--- config.mk ---
export PLATFORM = asap7
export DESIGN_NAME = auction_round_ctrl
export DESIGN_NICKNAME = d
export VERILOG_FILES = /design/src/rtl/auction_pkg.sv /design/src/rtl/bid_masked_argmax.sv /design/src/rtl/auction_round_ctrl.sv
export SDC_FILE = /design/constraint.sdc
export NUM_CORES = 1
export LEC_CHECK = 0
export BUFFER_PORTS_ARGS = -buffer_cell BUFx2_ASAP7_75t_R
export CORE_UTILIZATION = 50
export CORNER = TC
export CTS_CLUSTER_DIAMETER = 15
export DETAILED_ROUTE_END_ITERATION = 8
export PLACE_DENSITY = 0.68
export SYNTH_ARGS = -nofsm -noshare
export SYNTH_HDL_FRONTEND = slang
export SYNTH_SLANG_ARGS = --single-unit
export TNS_END_PERCENT = 50
--- constraint.sdc ---
# times in ps, capacitances in fF
create_clock -name clk -period 2680 [get_ports clk]
set_input_delay 134 -clock clk [delete_from_list [all_inputs] [get_ports clk]]
set_output_delay 134 -clock clk [all_outputs]
set_load 2 [all_outputs]
--- src/rtl/auction_pkg.sv ---
// Shared types and default sizes for the sealed-bid auction round sequencer.
package auction_pkg;

  localparam int unsigned NREQ_DEFAULT = 10;
  localparam int unsigned BW_DEFAULT   = 16;

  typedef enum logic [1:0] {
    IDLE,
    COLLECT,
    EVAL,
    GRANT
  } state_t;

  typedef logic [$clog2(NREQ_DEFAULT)-1:0] idx_t;

endpackage

--- src/rtl/bid_masked_argmax.sv ---
// Combinational masked argmax: largest unsigned bid among masked requesters,
// lowest index wins ties.
module bid_masked_argmax
  import auction_pkg::*;
#(
  parameter int unsigned NREQ = NREQ_DEFAULT,
  parameter int unsigned BW   = BW_DEFAULT
) (
  input  logic [BW-1:0]           bids [NREQ],
  input  logic [NREQ-1:0]         mask,
  output logic [$clog2(NREQ)-1:0] idx,
  output logic [BW-1:0]           max_val,
  output logic                    any_valid
);

  localparam int unsigned IW = $clog2(NREQ);

  // Strict '>' keeps the earliest index on equal values.
  always_comb begin
    idx       = '0;
    max_val   = '0;
    any_valid = 1'b0;
    for (int unsigned i = 0; i < NREQ; i++) begin
      if (mask[i] && (!any_valid || bids[i] > max_val)) begin
        idx       = IW'(i);
        max_val   = bids[i];
        any_valid = 1'b1;
      end
    end
  end

endmodule

--- src/rtl/auction_round_ctrl.sv ---
// One sealed-bid auction round: collect, evaluate masked argmax, hold grant.
// AUCTION_HOLD_TIMEOUT_EN adds a HOLD_MAX grant revocation; the release strobe is release_req since release is reserved.
module auction_round_ctrl
  import auction_pkg::*;
#(
  parameter int unsigned NREQ           = NREQ_DEFAULT,
  parameter int unsigned BW             = BW_DEFAULT,
  parameter int unsigned COLLECT_CYCLES = 8,
  parameter int unsigned HOLD_MAX       = 64
) (
  input  logic                    clk,
  input  logic                    rst_n,
  input  logic                    start,
  input  logic [NREQ-1:0]         bid_valid,
  input  logic [BW-1:0]           bids [NREQ],
  output logic                    bid_ready,
  output logic                    busy,
  output logic                    grant_valid,
  output logic [$clog2(NREQ)-1:0] grant_idx,
  output logic [BW-1:0]           grant_bid,
  input  logic                    release_req,
  output logic                    no_bids,
  output logic                    timeout
);

  localparam int unsigned IW = $clog2(NREQ);
  localparam int unsigned CW = $clog2(COLLECT_CYCLES) + 1;

  if (NREQ < 2 || NREQ > 16 || COLLECT_CYCLES < 1 || HOLD_MAX < 1) begin : g_cfg_error
    $error("auction_round_ctrl: unsupported parameter set");
  end

  state_t          state, state_next;
  logic [NREQ-1:0] mask, mask_next;
  logic [BW-1:0]   bid_q [NREQ];
  logic [CW-1:0]   win_cnt;
  logic            win_last;
  logic            all_in;
  logic [IW-1:0]   arg_idx;
  logic [BW-1:0]   arg_max;
  logic            arg_any;
  logic            hold_last;

  assign mask_next = mask | bid_valid;
  assign all_in    = &mask_next;
  assign win_last  = (win_cnt == CW'(COLLECT_CYCLES - 1));

  bid_masked_argmax #(
    .NREQ (NREQ),
    .BW   (BW)
  ) u_argmax (
    .bids      (bid_q),
    .mask      (mask),
    .idx       (arg_idx),
    .max_val   (arg_max),
    .any_valid (arg_any)
  );

`ifdef AUCTION_HOLD_TIMEOUT_EN
  localparam int unsigned HW = $clog2(HOLD_MAX) + 1;
  logic [HW-1:0] hold_cnt;
  logic          timeout_q;

  assign hold_last = (hold_cnt == HW'(HOLD_MAX - 1));

  // Counter idles at zero outside GRANT, so each grant starts a fresh hold.
  always_ff @(posedge clk) begin
    if (!rst_n) begin
      hold_cnt  <= '0;
      timeout_q <= 1'b0;
    end else begin
      timeout_q <= (state == GRANT) && !release_req && hold_last;
      hold_cnt  <= (state == GRANT) ? hold_cnt + 1'b1 : '0;
    end
  end

  assign timeout = timeout_q;
`else
  assign hold_last = 1'b0;
  assign timeout   = 1'b0;
`endif

  always_ff @(posedge clk) begin
    if (!rst_n) state <= IDLE;
    else        state <= state_next;
  end

  always_comb begin
    state_next = state;
    unique case (state)
      IDLE:    if (start) state_next = COLLECT;
      COLLECT: if (win_last || all_in) state_next = EVAL;
      EVAL:    state_next = arg_any ? GRANT : IDLE;
      GRANT:   if (release_req || hold_last) state_next = IDLE;
      default: state_next = IDLE;
    endcase
  end

  always_ff @(posedge clk) begin
    if (!rst_n) begin
      mask      <= '0;
      win_cnt   <= '0;
      grant_idx <= '0;
      grant_bid <= '0;
      no_bids   <= 1'b0;
      for (int unsigned i = 0; i < NREQ; i++) bid_q[i] <= '0;
    end else begin
      no_bids <= (state == EVAL) && !arg_any;
      if (state == IDLE && start) begin
        mask    <= '0;
        win_cnt <= '0;
        for (int unsigned i = 0; i < NREQ; i++) bid_q[i] <= '0;
      end
      if (state == COLLECT) begin
        mask    <= mask_next;
        win_cnt <= win_cnt + 1'b1;
        for (int unsigned i = 0; i < NREQ; i++) begin
          if (bid_valid[i]) bid_q[i] <= bids[i];
        end
      end
      if (state == EVAL && arg_any) begin
        grant_idx <= arg_idx;
        grant_bid <= arg_max;
      end
    end
  end

  assign bid_ready   = (state == COLLECT);
  assign busy        = (state != IDLE);
  assign grant_valid = (state == GRANT);

endmodule

==> results of run 1 <==
cells in the mapped netlist (10+ instances only):
library cell | number | area (sq um)
MAJx2 | 27 | 3.54
AOI21x1 | 33 | 3.85
AO211x2 | 35 | 8.16
NOR3x1 | 13 | 2.08
NAND2x1 | 117 | 10.2
AOI221x1 | 12 | 2.45
AND2x2 | 239 | 20.9
AND4x1 | 21 | 2.14
AO22x1 | 18 | 2.36
AO221x1 | 21 | 3.06
OR2x2 | 32 | 2.80
AND4x2 | 10 | 1.17
INVx1 | 227 | 9.93
BUFx3 | 17 | 1.49
OR4x1 | 21 | 2.14
OR3x1 | 68 | 5.95
XNOR2x2 | 63 | 10.1
AO21x1 | 108 | 9.45
OAI22x1 | 13 | 1.90
BUFx2 | 71 | 5.18
AOI22x1 | 11 | 1.60
NAND3x1 | 14 | 2.25
OAI21x1 | 47 | 5.48
OA211x2 | 56 | 6.53
BUFx6f | 24 | 3.50
DFFHQNx1 | 197 | 57.4
OA21x2 | 88 | 8.98
AO21x2 | 11 | 1.12
BUFx4f | 11 | 1.28
AND3x1 | 63 | 5.51
NOR2x1 | 56 | 4.90
AO32x1 | 169 | 19.7
AOI211x1 | 19 | 3.32
power groups by stage:
stage          clock network, uW  registers [uW]  logic [uW]
2_1_floorplan                  0             117         296
3_3_place_gp                   0             121         314
3_5_place_dp                   0             121         317
4_1_cts                     94.9             118         320
5_1_grt                     97.5             119         337
6_report                    94.4             118         325
final cells by class:
cell class	count	area, sq um
Fill cell	2589	219
Multi-Input combinational cell	1479	166
Sequential cell	197	57.5
Timing Repair Buffer	222	16.7
Inverter	229	10.1
Clock buffer	20	6.39
Tap cell	162	4.72
Clock inverter	12	2.30
Tie cell	1	0.0437
flip-flops by register name, summed over array words and instances, names as in the netlist:
signal	flops
win_cnt	4
mask	10
state	2
grant_idx	4
grant_bid	16
bid_q	160
no_bids	1
routing by layer:
layer	track usage [%]	up-vias	routed length, um
M3	28.4	1377	3360
M5	3.09	0	185
M7	0	-	0
M1	-	7648	-
M6	0	0	0
M2	28.8	11000	2300
M4	3.32	161	657
repair_timing:
action	4_1_cts	5_1_grt
setup buffers	5	3
gates resized for setup	0	1
hold buffers	0	0
endpoints found under the hold margin	0	0
pin swaps	1	3
cloned	0	3
endpoints found under the setup margin	20	20
stage by stage:
stage / hold WS (ps) / area, sq um / utilization [%]
finish: 64.6 / 264 / 54.6
global placement: 60.6 / 254 / 52.5
detailed placement: 63.1 / 254 / 52.5
CTS: 63.2 / 263 / 54.4
global route: 66.0 / 264 / 54.6
floorplan: 57.4 / 245 / -
worst paths after layout:
check | startpoint | end | cells after the start
worst max-delay path | mask[0]$_SDFFE_PN0P_ | grant_bid[4]$_SDFFE_PN0P_ | 62
worst min-delay path | mask[2]$_SDFFE_PN0P_ | mask[2]$_SDFFE_PN0P_ | 1
worst max register to register | mask[0]$_SDFFE_PN0P_ | grant_bid[4]$_SDFFE_PN0P_ | 62
worst min register to register | mask[2]$_SDFFE_PN0P_ | mask[2]$_SDFFE_PN0P_ | 1
cells by family (layout without fill, tap and decap cells):
group	after synthesis	in the layout	share of synthesized area [%]
AOI/OAI and AO/OA	686	687	35.1
xor gates and xnor gates	66	66	4.34
adders and majority gates	28	28	1.51
buffers and inverters	356	483	8.96
DFF	197	197	23.5
other	1	1	0.0179
and+or+nand+nor	696	698	26.7
critical path, delay by kind of cell, from the launching register on:
family	cells	cell delay (ps)
AOI/OAI and AO/OA	29	1237
and+or+nand+nor	21	775
xor gates and xnor gates	3	114
buffers and inverters	9	314
DFF	1	98
==> results.sh, run 1 <==
export IMPL_grt_overflow_total=0
export IMPL_via_count=20200
export IMPL_drtIter0Drc=574
export IMPL_drive_gt1_share_pct=41.5
export IMPL_run_status="complete, but fails checks"
export IMPL_synthFlopType="DFFHQNx1"
export IMPL_finalPower_uw=538
export IMPL_grt_pass1_wl_mm=9.76
export IMPL_port_buffers=197
export IMPL_place_ws_ps=-42.8
export IMPL_core_area_sq_um=483
export IMPL_cts_sinks=197
export IMPL_ir_drop_uv=1480
export IMPL_mostFrequentLayoutCell="AND2x2"
export IMPL_end_kind="flip-flop"
export IMPL_antenna_cells=0
export IMPL_routed_wl_mm=6.50
export IMPL_worstSetupPathType="flip-flop to flip-flop"
export IMPL_gp_congestion=0.589
export IMPL_rsz0062_at_grt="no"
export IMPL_cp_data_arrival_time_ps=2662
export IMPL_nNetsFinal=2321
export IMPL_root_buffer="BUFx8"
export IMPL_dp_hpwl_mm=5.01
export IMPL_required_ps=2749
export IMPL_routed_via_density=8.70
export IMPL_instances_no_fill=2322
export IMPL_grt_usage_pct=13.1
export IMPL_postRouteAntennaNets=0
export IMPL_initial_core_util_pct=50.7
export IMPL_fin_ws_ps=86.6
export IMPL_die_area_sq_um=582
export IMPL_relSlewSlack_pct=-0.780
export IMPL_finalCriticalPeriod_ps=2593
export IMPL_setup_viol=0
export IMPL_final_cell_mix="239 x AND2x2, 226 x INVx1, 196 x DFFHQNx1, 196 x BUFx2, 169 x AO32x1"
export IMPL_syn_cell_area_sq_um=245
export IMPL_violations="max-slew violations"
export IMPL_fin_skew_ps=8.16
export IMPL_ys_seq_area_share_pct=23.5
export IMPL_async_reset_ff_share_pct=0
export IMPL_final_max_slew_viol_count=10
export IMPL_cpPeakStageDelay_ps=98
export IMPL_wl_per_cell_um=2.80
export IMPL_critical_path_startpoint_type="flip-flop"
export IMPL_hold_class="flip-flop to flip-flop"
export IMPL_drcViolationCount=0
export IMPL_syn_to_final_growth_pct=7.64
export IMPL_tightestPinTransition_ps=322
export IMPL_swShare_pct=42.5
export IMPL_synth_seq_cells=197
export IMPL_power_switching_uw=228
export IMPL_worstPathMaxFanout=31
export IMPL_ys_warn_count=1
export IMPL_finalSetupTns_ps=0
export IMPL_p_comb_share_pct=60.4
export IMPL_io_pins=199
export IMPL_p_seq_share_pct=22.0
export IMPL_tritoncts="built"
export IMPL_ys_types=59
export IMPL_htreeDepth=4
export IMPL_die_x_um=24.1
export IMPL_pwr_share_clk_pct=17.6
export IMPL_min_period_over_period_pct=96.8
export IMPL_p_int_uw=309
export IMPL_insertion_delay_ps=87
export IMPL_die_height_um=24.1
export IMPL_critical_path_slowest_cell="DFFHQNx2"
export IMPL_regToRegSetupSlack_ps=87
export IMPL_crit_top_cell="BUFx3"
export IMPL_hold_violations=0
export IMPL_grt_max_degree=96
export IMPL_maxCapViolations=0
export IMPL_grt_pass1_vias=18100
export IMPL_dr_pass1_iters=4
export IMPL_power_density_nw_per_um2=2040
export IMPL_cts_buffers=17
export IMPL_dp_cells=2279
export IMPL_std_cell_rows=81
export IMPL_clk_path_buf_depth=2
export IMPL_clkTransAtPathRegs_ps=15
export IMPL_p_leak_uw=0.265
export IMPL_synth_nets=2204
export IMPL_max_clock_freq_ghz=0.386
export IMPL_syn_mean_instance_area_sq_um=0.121
export IMPL_netlist_instances=2030
(Power assumes the default switching activity.)
==> inputs of run 2 (changes only) <==
--- a/config.mk
+++ b/config.mk
@@ -6,11 +6,13 @@
 export NUM_CORES = 1
 export LEC_CHECK = 0
 export BUFFER_PORTS_ARGS = -buffer_cell BUFx2_ASAP7_75t_R
-export CORE_UTILIZATION = 50
+export CELL_PAD_IN_SITES_DETAIL_PLACEMENT = 2
+export CELL_PAD_IN_SITES_GLOBAL_PLACEMENT = 2
+export CORE_UTILIZATION = 39
 export CORNER = TC
 export CTS_CLUSTER_DIAMETER = 15
 export DETAILED_ROUTE_END_ITERATION = 8
-export PLACE_DENSITY = 0.68
+export PLACE_DENSITY = 0.8
 export SYNTH_ARGS = -nofsm -noshare
 export SYNTH_HDL_FRONTEND = slang
 export SYNTH_SLANG_ARGS = --single-unit
==> run 2 against run 1 <==
Net effect:
- the flow now finishes without violations
- total power increased by 1.9%
- fmax increased by 0.43%
- combinational power increased by 3%
- final area increased by 0.47%
- wire length increased by 16%
- clock power increased by 0.4%
- register-to-register slack improved by 11 ps
- non-clock buffer count increased by 3
- via count increased by 1.4%
- first-iteration DRC count decreased by 24%
- worst hold slack improved by 0.94 ps
- largest power group unchanged
- global-route usage decreased by 1.0 points
==> results.sh, run 2 (synthesis results as in run 1) <==
export IMPL_run_status="finished clean"
export IMPL_ir_drop_uv=754
export IMPL_fillers=3970
export IMPL_dp_cells=2300
export IMPL_grt_pass1_wl_mm=11.2
export IMPL_required_ps=2758
export IMPL_tritoncts="built"
export IMPL_holdCritStartpoint="mask[2]$_SDFFE_PN0P_"
export IMPL_port_buffers=197
export IMPL_min_period_over_period_pct=96.4
export IMPL_initial_core_util_pct=39.4
export IMPL_wl_m4_um=522
export IMPL_finalSetupTns_ps=0
export IMPL_setup_viol=0
export IMPL_critPathBufInv=5
export IMPL_die_height_um=27.1
export IMPL_power_density_nw_per_um2=2070
export IMPL_grt_max_degree=104
export IMPL_biggestRegsByFlops="bid_q x160, grant_bid x16, mask x10"
export IMPL_r2r_start="mask[0]$_SDFFE_PN0P_"
export IMPL_cpPeakStageDelay_ps=71
export IMPL_m2Wirelength_mm=2.85
export IMPL_path_delay_family="compound AO/OA/AOI/OAI gates"
export IMPL_critical_path_startpoint_type="flip-flop"
export IMPL_worstSetupPathType="flip-flop to flip-flop"
export IMPL_antenna_cells=0
export IMPL_nNetsFinal=2324
export IMPL_gp_congestion=0.601
export IMPL_regMostFlops="bid_q"
export IMPL_relSlewSlack_pct=17.0
export IMPL_worstPathMaxFanout=29
export IMPL_final_max_slew_viol_count=0
export IMPL_grt_usage_pct=12.1
export IMPL_hold_slack_ps=65.5
export IMPL_core_area_sq_um=621
export IMPL_die_x_um=27.1
export IMPL_io_pins=199
export IMPL_maxCapViolations=0
export IMPL_placed_cell_area_sq_um=254
export IMPL_syn_to_final_growth_pct=8.15
export IMPL_routed_wl_mm=7.56
export IMPL_clk_path_buf_depth=2
export IMPL_std_cell_rows=92
export IMPL_p_leak_uw=0.265
export IMPL_wl_m3_mm=4.01
export IMPL_fin_skew_ps=14.0
export IMPL_dr_pass1_iters=4
export IMPL_instances_no_fill=2347
export IMPL_cp_startpoint="mask[0]$_SDFFE_PN0P_"
export IMPL_max_clock_freq_ghz=0.387
export IMPL_hold_class="flip-flop to flip-flop"
export IMPL_finalCriticalPeriod_ps=2582
export IMPL_die_area_sq_um=732
export IMPL_postRouteAntennaNets=0
export IMPL_root_buffer="BUFx8"
export IMPL_critical_path_slowest_cell="AO21x2"
export IMPL_mostFrequentLayoutCell="AND2x2"
export IMPL_grt_pass1_vias=19400
export IMPL_cts_sinks=197
export IMPL_wl_per_cell_um=3.22
export IMPL_grt_overflow_total=0
export IMPL_hold_violations=0
export IMPL_clkTransAtPathRegs_ps=15
export IMPL_routed_via_density=8.72
export IMPL_htreeDepth=4
export IMPL_hold_buffers=0
export IMPL_largest_register_ffs=160
export IMPL_dp_hpwl_mm=5.84
export IMPL_final_cell_mix="239 x AND2x2, 226 x INVx1, 197 x DFFHQNx1"
export IMPL_insertion_delay_ps=88
export IMPL_drtIter0Drc=438
export IMPL_rsz0062_at_grt="no"
export IMPL_via_count=20500
export IMPL_tightestPinTransition_ps=266
export IMPL_cp_data_arrival_time_ps=2660
export IMPL_drive_gt1_share_pct=41.6
export IMPL_cts_buffers=17
export IMPL_drcViolationCount=0
export IMPL_end_kind="flip-flop"
export IMPL_fin_area_sq_um=265
-- run 2: layout make-up --
cell class	instances	area [sq um]	area share (%)
Timing Repair Buffer	225	17.1	6.46
Clock inverter	12	2.68	1.01
Sequential cell	197	57.4	21.7
Multi-Input combinational cell	1479	166	62.7
Tap cell	184	5.37	2.03
Inverter	229	10.1	3.81
Tie cell	1	0.0437	0.0165
Clock buffer	20	6.15	2.32
-- run 2: path summary, 6_finish.rpt --
path / endpoint / slack [ps] / cells after the start
setup / recovery: grant_bid[8]$_SDFFE_PN0P_ / 98 / 59
hold / removal: mask[2]$_SDFFE_PN0P_ / 66 / 1
setup reg to reg: grant_bid[8]$_SDFFE_PN0P_ / 98 / 59
hold reg to reg: mask[2]$_SDFFE_PN0P_ / 66 / 1
-- run 2: what timing repair did --
| item | 4_1_cts | 5_1_grt |
|---|---|---|
| setup buffers | 0 | 12 |
| resized for setup | 0 | 1 |
| setup endpoints to repair | 0 | 20 |
-- run 2: power breakdown --
group	switching (uW)	leakage, uW	internal (uW)
Combinational	182	0.210	153
Clock	42.2	0.0117	52.5
Sequential	13.1	0.0434	105
Total	237	0.265	310
-- run 2: stage by stage --
stage / setup WS, ps / utilization, % / power (uW)
5_1_grt: 21.1 / 42.7 / 566
3_5_place_dp: 16.5 / 41.0 / 445
2_1_floorplan: 479 / - / 413
6_report: 97.6 / 42.7 / 548
3_3_place_gp: 70.8 / 41.0 / 440
4_1_cts: 1.74 / 42.4 / 539
-- run 2: metal layers --
layer / GRT usage, % / up-vias / part of all wire [%]
M7: 0 / - / 0
M6: 0 / 0 / 0
M5: 2.33 / 2 / 2.2
M4: 2.26 / 159 / 6.9
M3: 27.1 / 1025 / 53
M2: 26.5 / 11600 / 38
M1: - / 7653 / -
-- run 2: worst register-to-register path, delay by kind of cell, from the launching register on --
kind                     cells  stage delay, ps
AO/OA/AOI/OAI               29            1258
XOR/XNOR                     4             126
adder cells (fa/ha/maj)      1              36
buffers and inverters        5             231
flip-flops                   1              53
AND/OR/NAND/NOR             20             870
==> inputs of run 3 (changes only) <==
--- a/config.mk
+++ b/config.mk
@@ -6,10 +6,12 @@
 export NUM_CORES = 1
 export LEC_CHECK = 0
 export BUFFER_PORTS_ARGS = -buffer_cell BUFx2_ASAP7_75t_R
+export CAP_MARGIN = 40
 export CELL_PAD_IN_SITES_DETAIL_PLACEMENT = 2
 export CELL_PAD_IN_SITES_GLOBAL_PLACEMENT = 2
 export CORE_UTILIZATION = 39
 export CORNER = TC
+export CTS_BUF_LIST = BUFx16f_ASAP7_75t_R
 export CTS_CLUSTER_DIAMETER = 15
 export DETAILED_ROUTE_END_ITERATION = 8
 export PLACE_DENSITY = 0.8
==> run 3 against run 2 <==
Net effect:
- combinational power about the same
- largest power group unchanged
- register-to-register slack got worse by 48 ps
- total power fell by 0.53%
==> results.sh, run 3 (synthesis results as in run 1) <==
export IMPL_gp_congestion=0.601
export IMPL_reg2reg_to="grant_bid[13]$_SDFFE_PN0P_"
export IMPL_regMostFlops="bid_q"
export IMPL_grt_overflow_total=0
export IMPL_min_path_cells=1
export IMPL_io_pins=199
export IMPL_final_cell_mix="239 x AND2x2, 226 x INVx1, 197 x DFFHQNx1"
export IMPL_min_period_over_period_pct=98.2
export IMPL_cts_sinks=197
export IMPL_die_area_sq_um=732
export IMPL_std_cell_rows=92
export IMPL_holdCritStartpoint="mask[2]$_SDFFE_PN0P_"
export IMPL_nNetsFinal=2324
export IMPL_swShare_pct=43.2
export IMPL_p_comb_share_pct=61.0
export IMPL_run_status="finished clean"
export IMPL_clk_path_buf_depth=2
export IMPL_root_buffer="BUFx16f"
export IMPL_worstSetupPathType="flip-flop to flip-flop"
export IMPL_port_buffers=197
export IMPL_worstPathMaxFanout=33
export IMPL_clkTransAtPathRegs_ps=15
export IMPL_critical_path_startpoint_type="flip-flop"
export IMPL_core_area_sq_um=621
export IMPL_cpPeakStageDelay_ps=84
export IMPL_regToRegSetupSlack_ps=49
export IMPL_grt_usage_pct=12.1
export IMPL_ir_drop_uv=978
export IMPL_p_int_uw=309
export IMPL_insertion_delay_ps=68
export IMPL_hold_class="flip-flop to flip-flop"
export IMPL_tritoncts="built"
export IMPL_setup_viol=0
export IMPL_drcViolationCount=0
export IMPL_end_kind="flip-flop"
export IMPL_biggestRegsByFlops="bid_q x160, grant_bid x16, mask x10"
export IMPL_pwr_share_clk_pct=17.3
export IMPL_dp_hpwl_mm=5.86
export IMPL_final_max_slew_viol_count=0
export IMPL_place_ws_ps=34.3
export IMPL_required_ps=2736
export IMPL_drive_gt1_share_pct=41.5
export IMPL_power_switching_uw=235
export IMPL_p_seq_share_pct=21.7
export IMPL_mostFrequentLayoutCell="AND2x2"
export IMPL_r2r_worst_path_cells=61
export IMPL_fin_ws_ps=49.3
export IMPL_fin_skew_ps=9.79
export IMPL_grt_pass1_vias=19400
export IMPL_finalCriticalPeriod_ps=2631
export IMPL_max_clock_freq_ghz=0.380
export IMPL_largest_register_ffs=160
export IMPL_die_height_um=27.1
export IMPL_grt_pass1_wl_mm=11.1
export IMPL_drtIter0Drc=486
export IMPL_tightestPinTransition_ps=316
export IMPL_power_density_nw_per_um2=2060
export IMPL_maxCapViolations=0
export IMPL_initial_core_util_pct=39.4
export IMPL_wl_per_cell_um=3.20
export IMPL_r2r_start="mask[0]$_SDFFE_PN0P_"
export IMPL_grt_max_degree=104
export IMPL_routed_via_density=8.73
export IMPL_postRouteAntennaNets=0
export IMPL_via_count=20500
export IMPL_routed_wl_mm=7.52
export IMPL_cts_buffers=17
export IMPL_hold_slack_ps=63.4
export IMPL_htreeDepth=4
export IMPL_critical_path_slowest_cell="OA221x2"
export IMPL_die_x_um=27.1
export IMPL_p_leak_uw=0.266
export IMPL_cts_resized=0
export IMPL_hold_violations=0
export IMPL_worstHoldEndpoint="mask[2]$_SDFFE_PN0P_"
export IMPL_cp_data_arrival_time_ps=2686
export IMPL_syn_to_final_growth_pct=8.18
export IMPL_dr_pass1_iters=4
export IMPL_relSlewSlack_pct=1.27
export IMPL_antenna_cells=0
[run 3: metal layers]
layer | track usage (%) | vias up | wire length (um)
M1 | - | 7648 | -
M2 | 26.2 | 11700 | 2840
M3 | 26.9 | 962 | 3990
M4 | 2.70 | 156 | 525
M5 | 2.14 | 2 | 160
M6 | 0 | 0 | 0
M7 | 0 | - | 0
[run 3: worst max path at each step]
stage,cells after the start,end,start
after floorplan,64,grant_bid[4]$_SDFFE_PN0P_,mask[0]$_SDFFE_PN0P_
after detailed placement,61,grant_idx[1]$_SDFFE_PN0P_,mask[0]$_SDFFE_PN0P_
final,61,grant_bid[13]$_SDFFE_PN0P_,mask[0]$_SDFFE_PN0P_
after global routing,62,grant_bid[11]$_SDFFE_PN0P_,mask[0]$_SDFFE_PN0P_
after CTS,61,grant_bid[0]$_SDFFE_PN0P_,mask[0]$_SDFFE_PN0P_
after global placement,60,grant_bid[13]$_SDFFE_PN0P_,mask[0]$_SDFFE_PN0P_
[run 3: area by class of cell]
class | count | area (sq um)
fillers | 3952 | 356
tie cells | 1 | 0.0437
well taps | 184 | 5.37
flip-flops and latches | 197 | 57.4
repair buffers | 226 | 17.5
clock inverters | 13 | 2.76
inverters | 229 | 10.1
clock buffers | 19 | 6.09
multi-input cells | 1478 | 166
[run 3: worst max-delay path: cells and delay by family (launching register included)]
kind	cells	cell delay, ps
buf+inv	7	287
compound gates	31	1362
xor+xnor	1	37
flops	1	53
simple gates	22	818
[run 3: stage by stage]
| stage | instances | total power [uW] | area [sq um] | setup TNS, ps | utilization (%) |
|---|---|---|---|---|---|
| after CTS | 2334 | 539 | 264 | 0 | 42.5 |
| final | 2347 | 545 | 265 | 0 | 42.7 |
| after global routing | 2347 | 563 | 265 | -78.4 | 42.7 |
| after detailed placement | 2302 | 445 | 255 | 0 | 41.1 |
| after global placement | 2300 | 440 | 254 | 0 | 41.0 |
| after floorplan | 2030 | 413 | 245 | 0 | - |
[run 3: what timing repair did]
action                     CTS  global route
hold buffers                 0             0
setup endpoints to repair    0            20
setup buffers                0            10
[run 3: power by group through the flow]
stage               Sequential, uW  Combinational [uW]  Clock, uW
floorplan                      117                 296          0
global placement               121                 319          0
detailed placement             121                 324          0
CTS                            118                 325       95.1
global route                   119                 346       97.9
finish                         118                 332       94.2
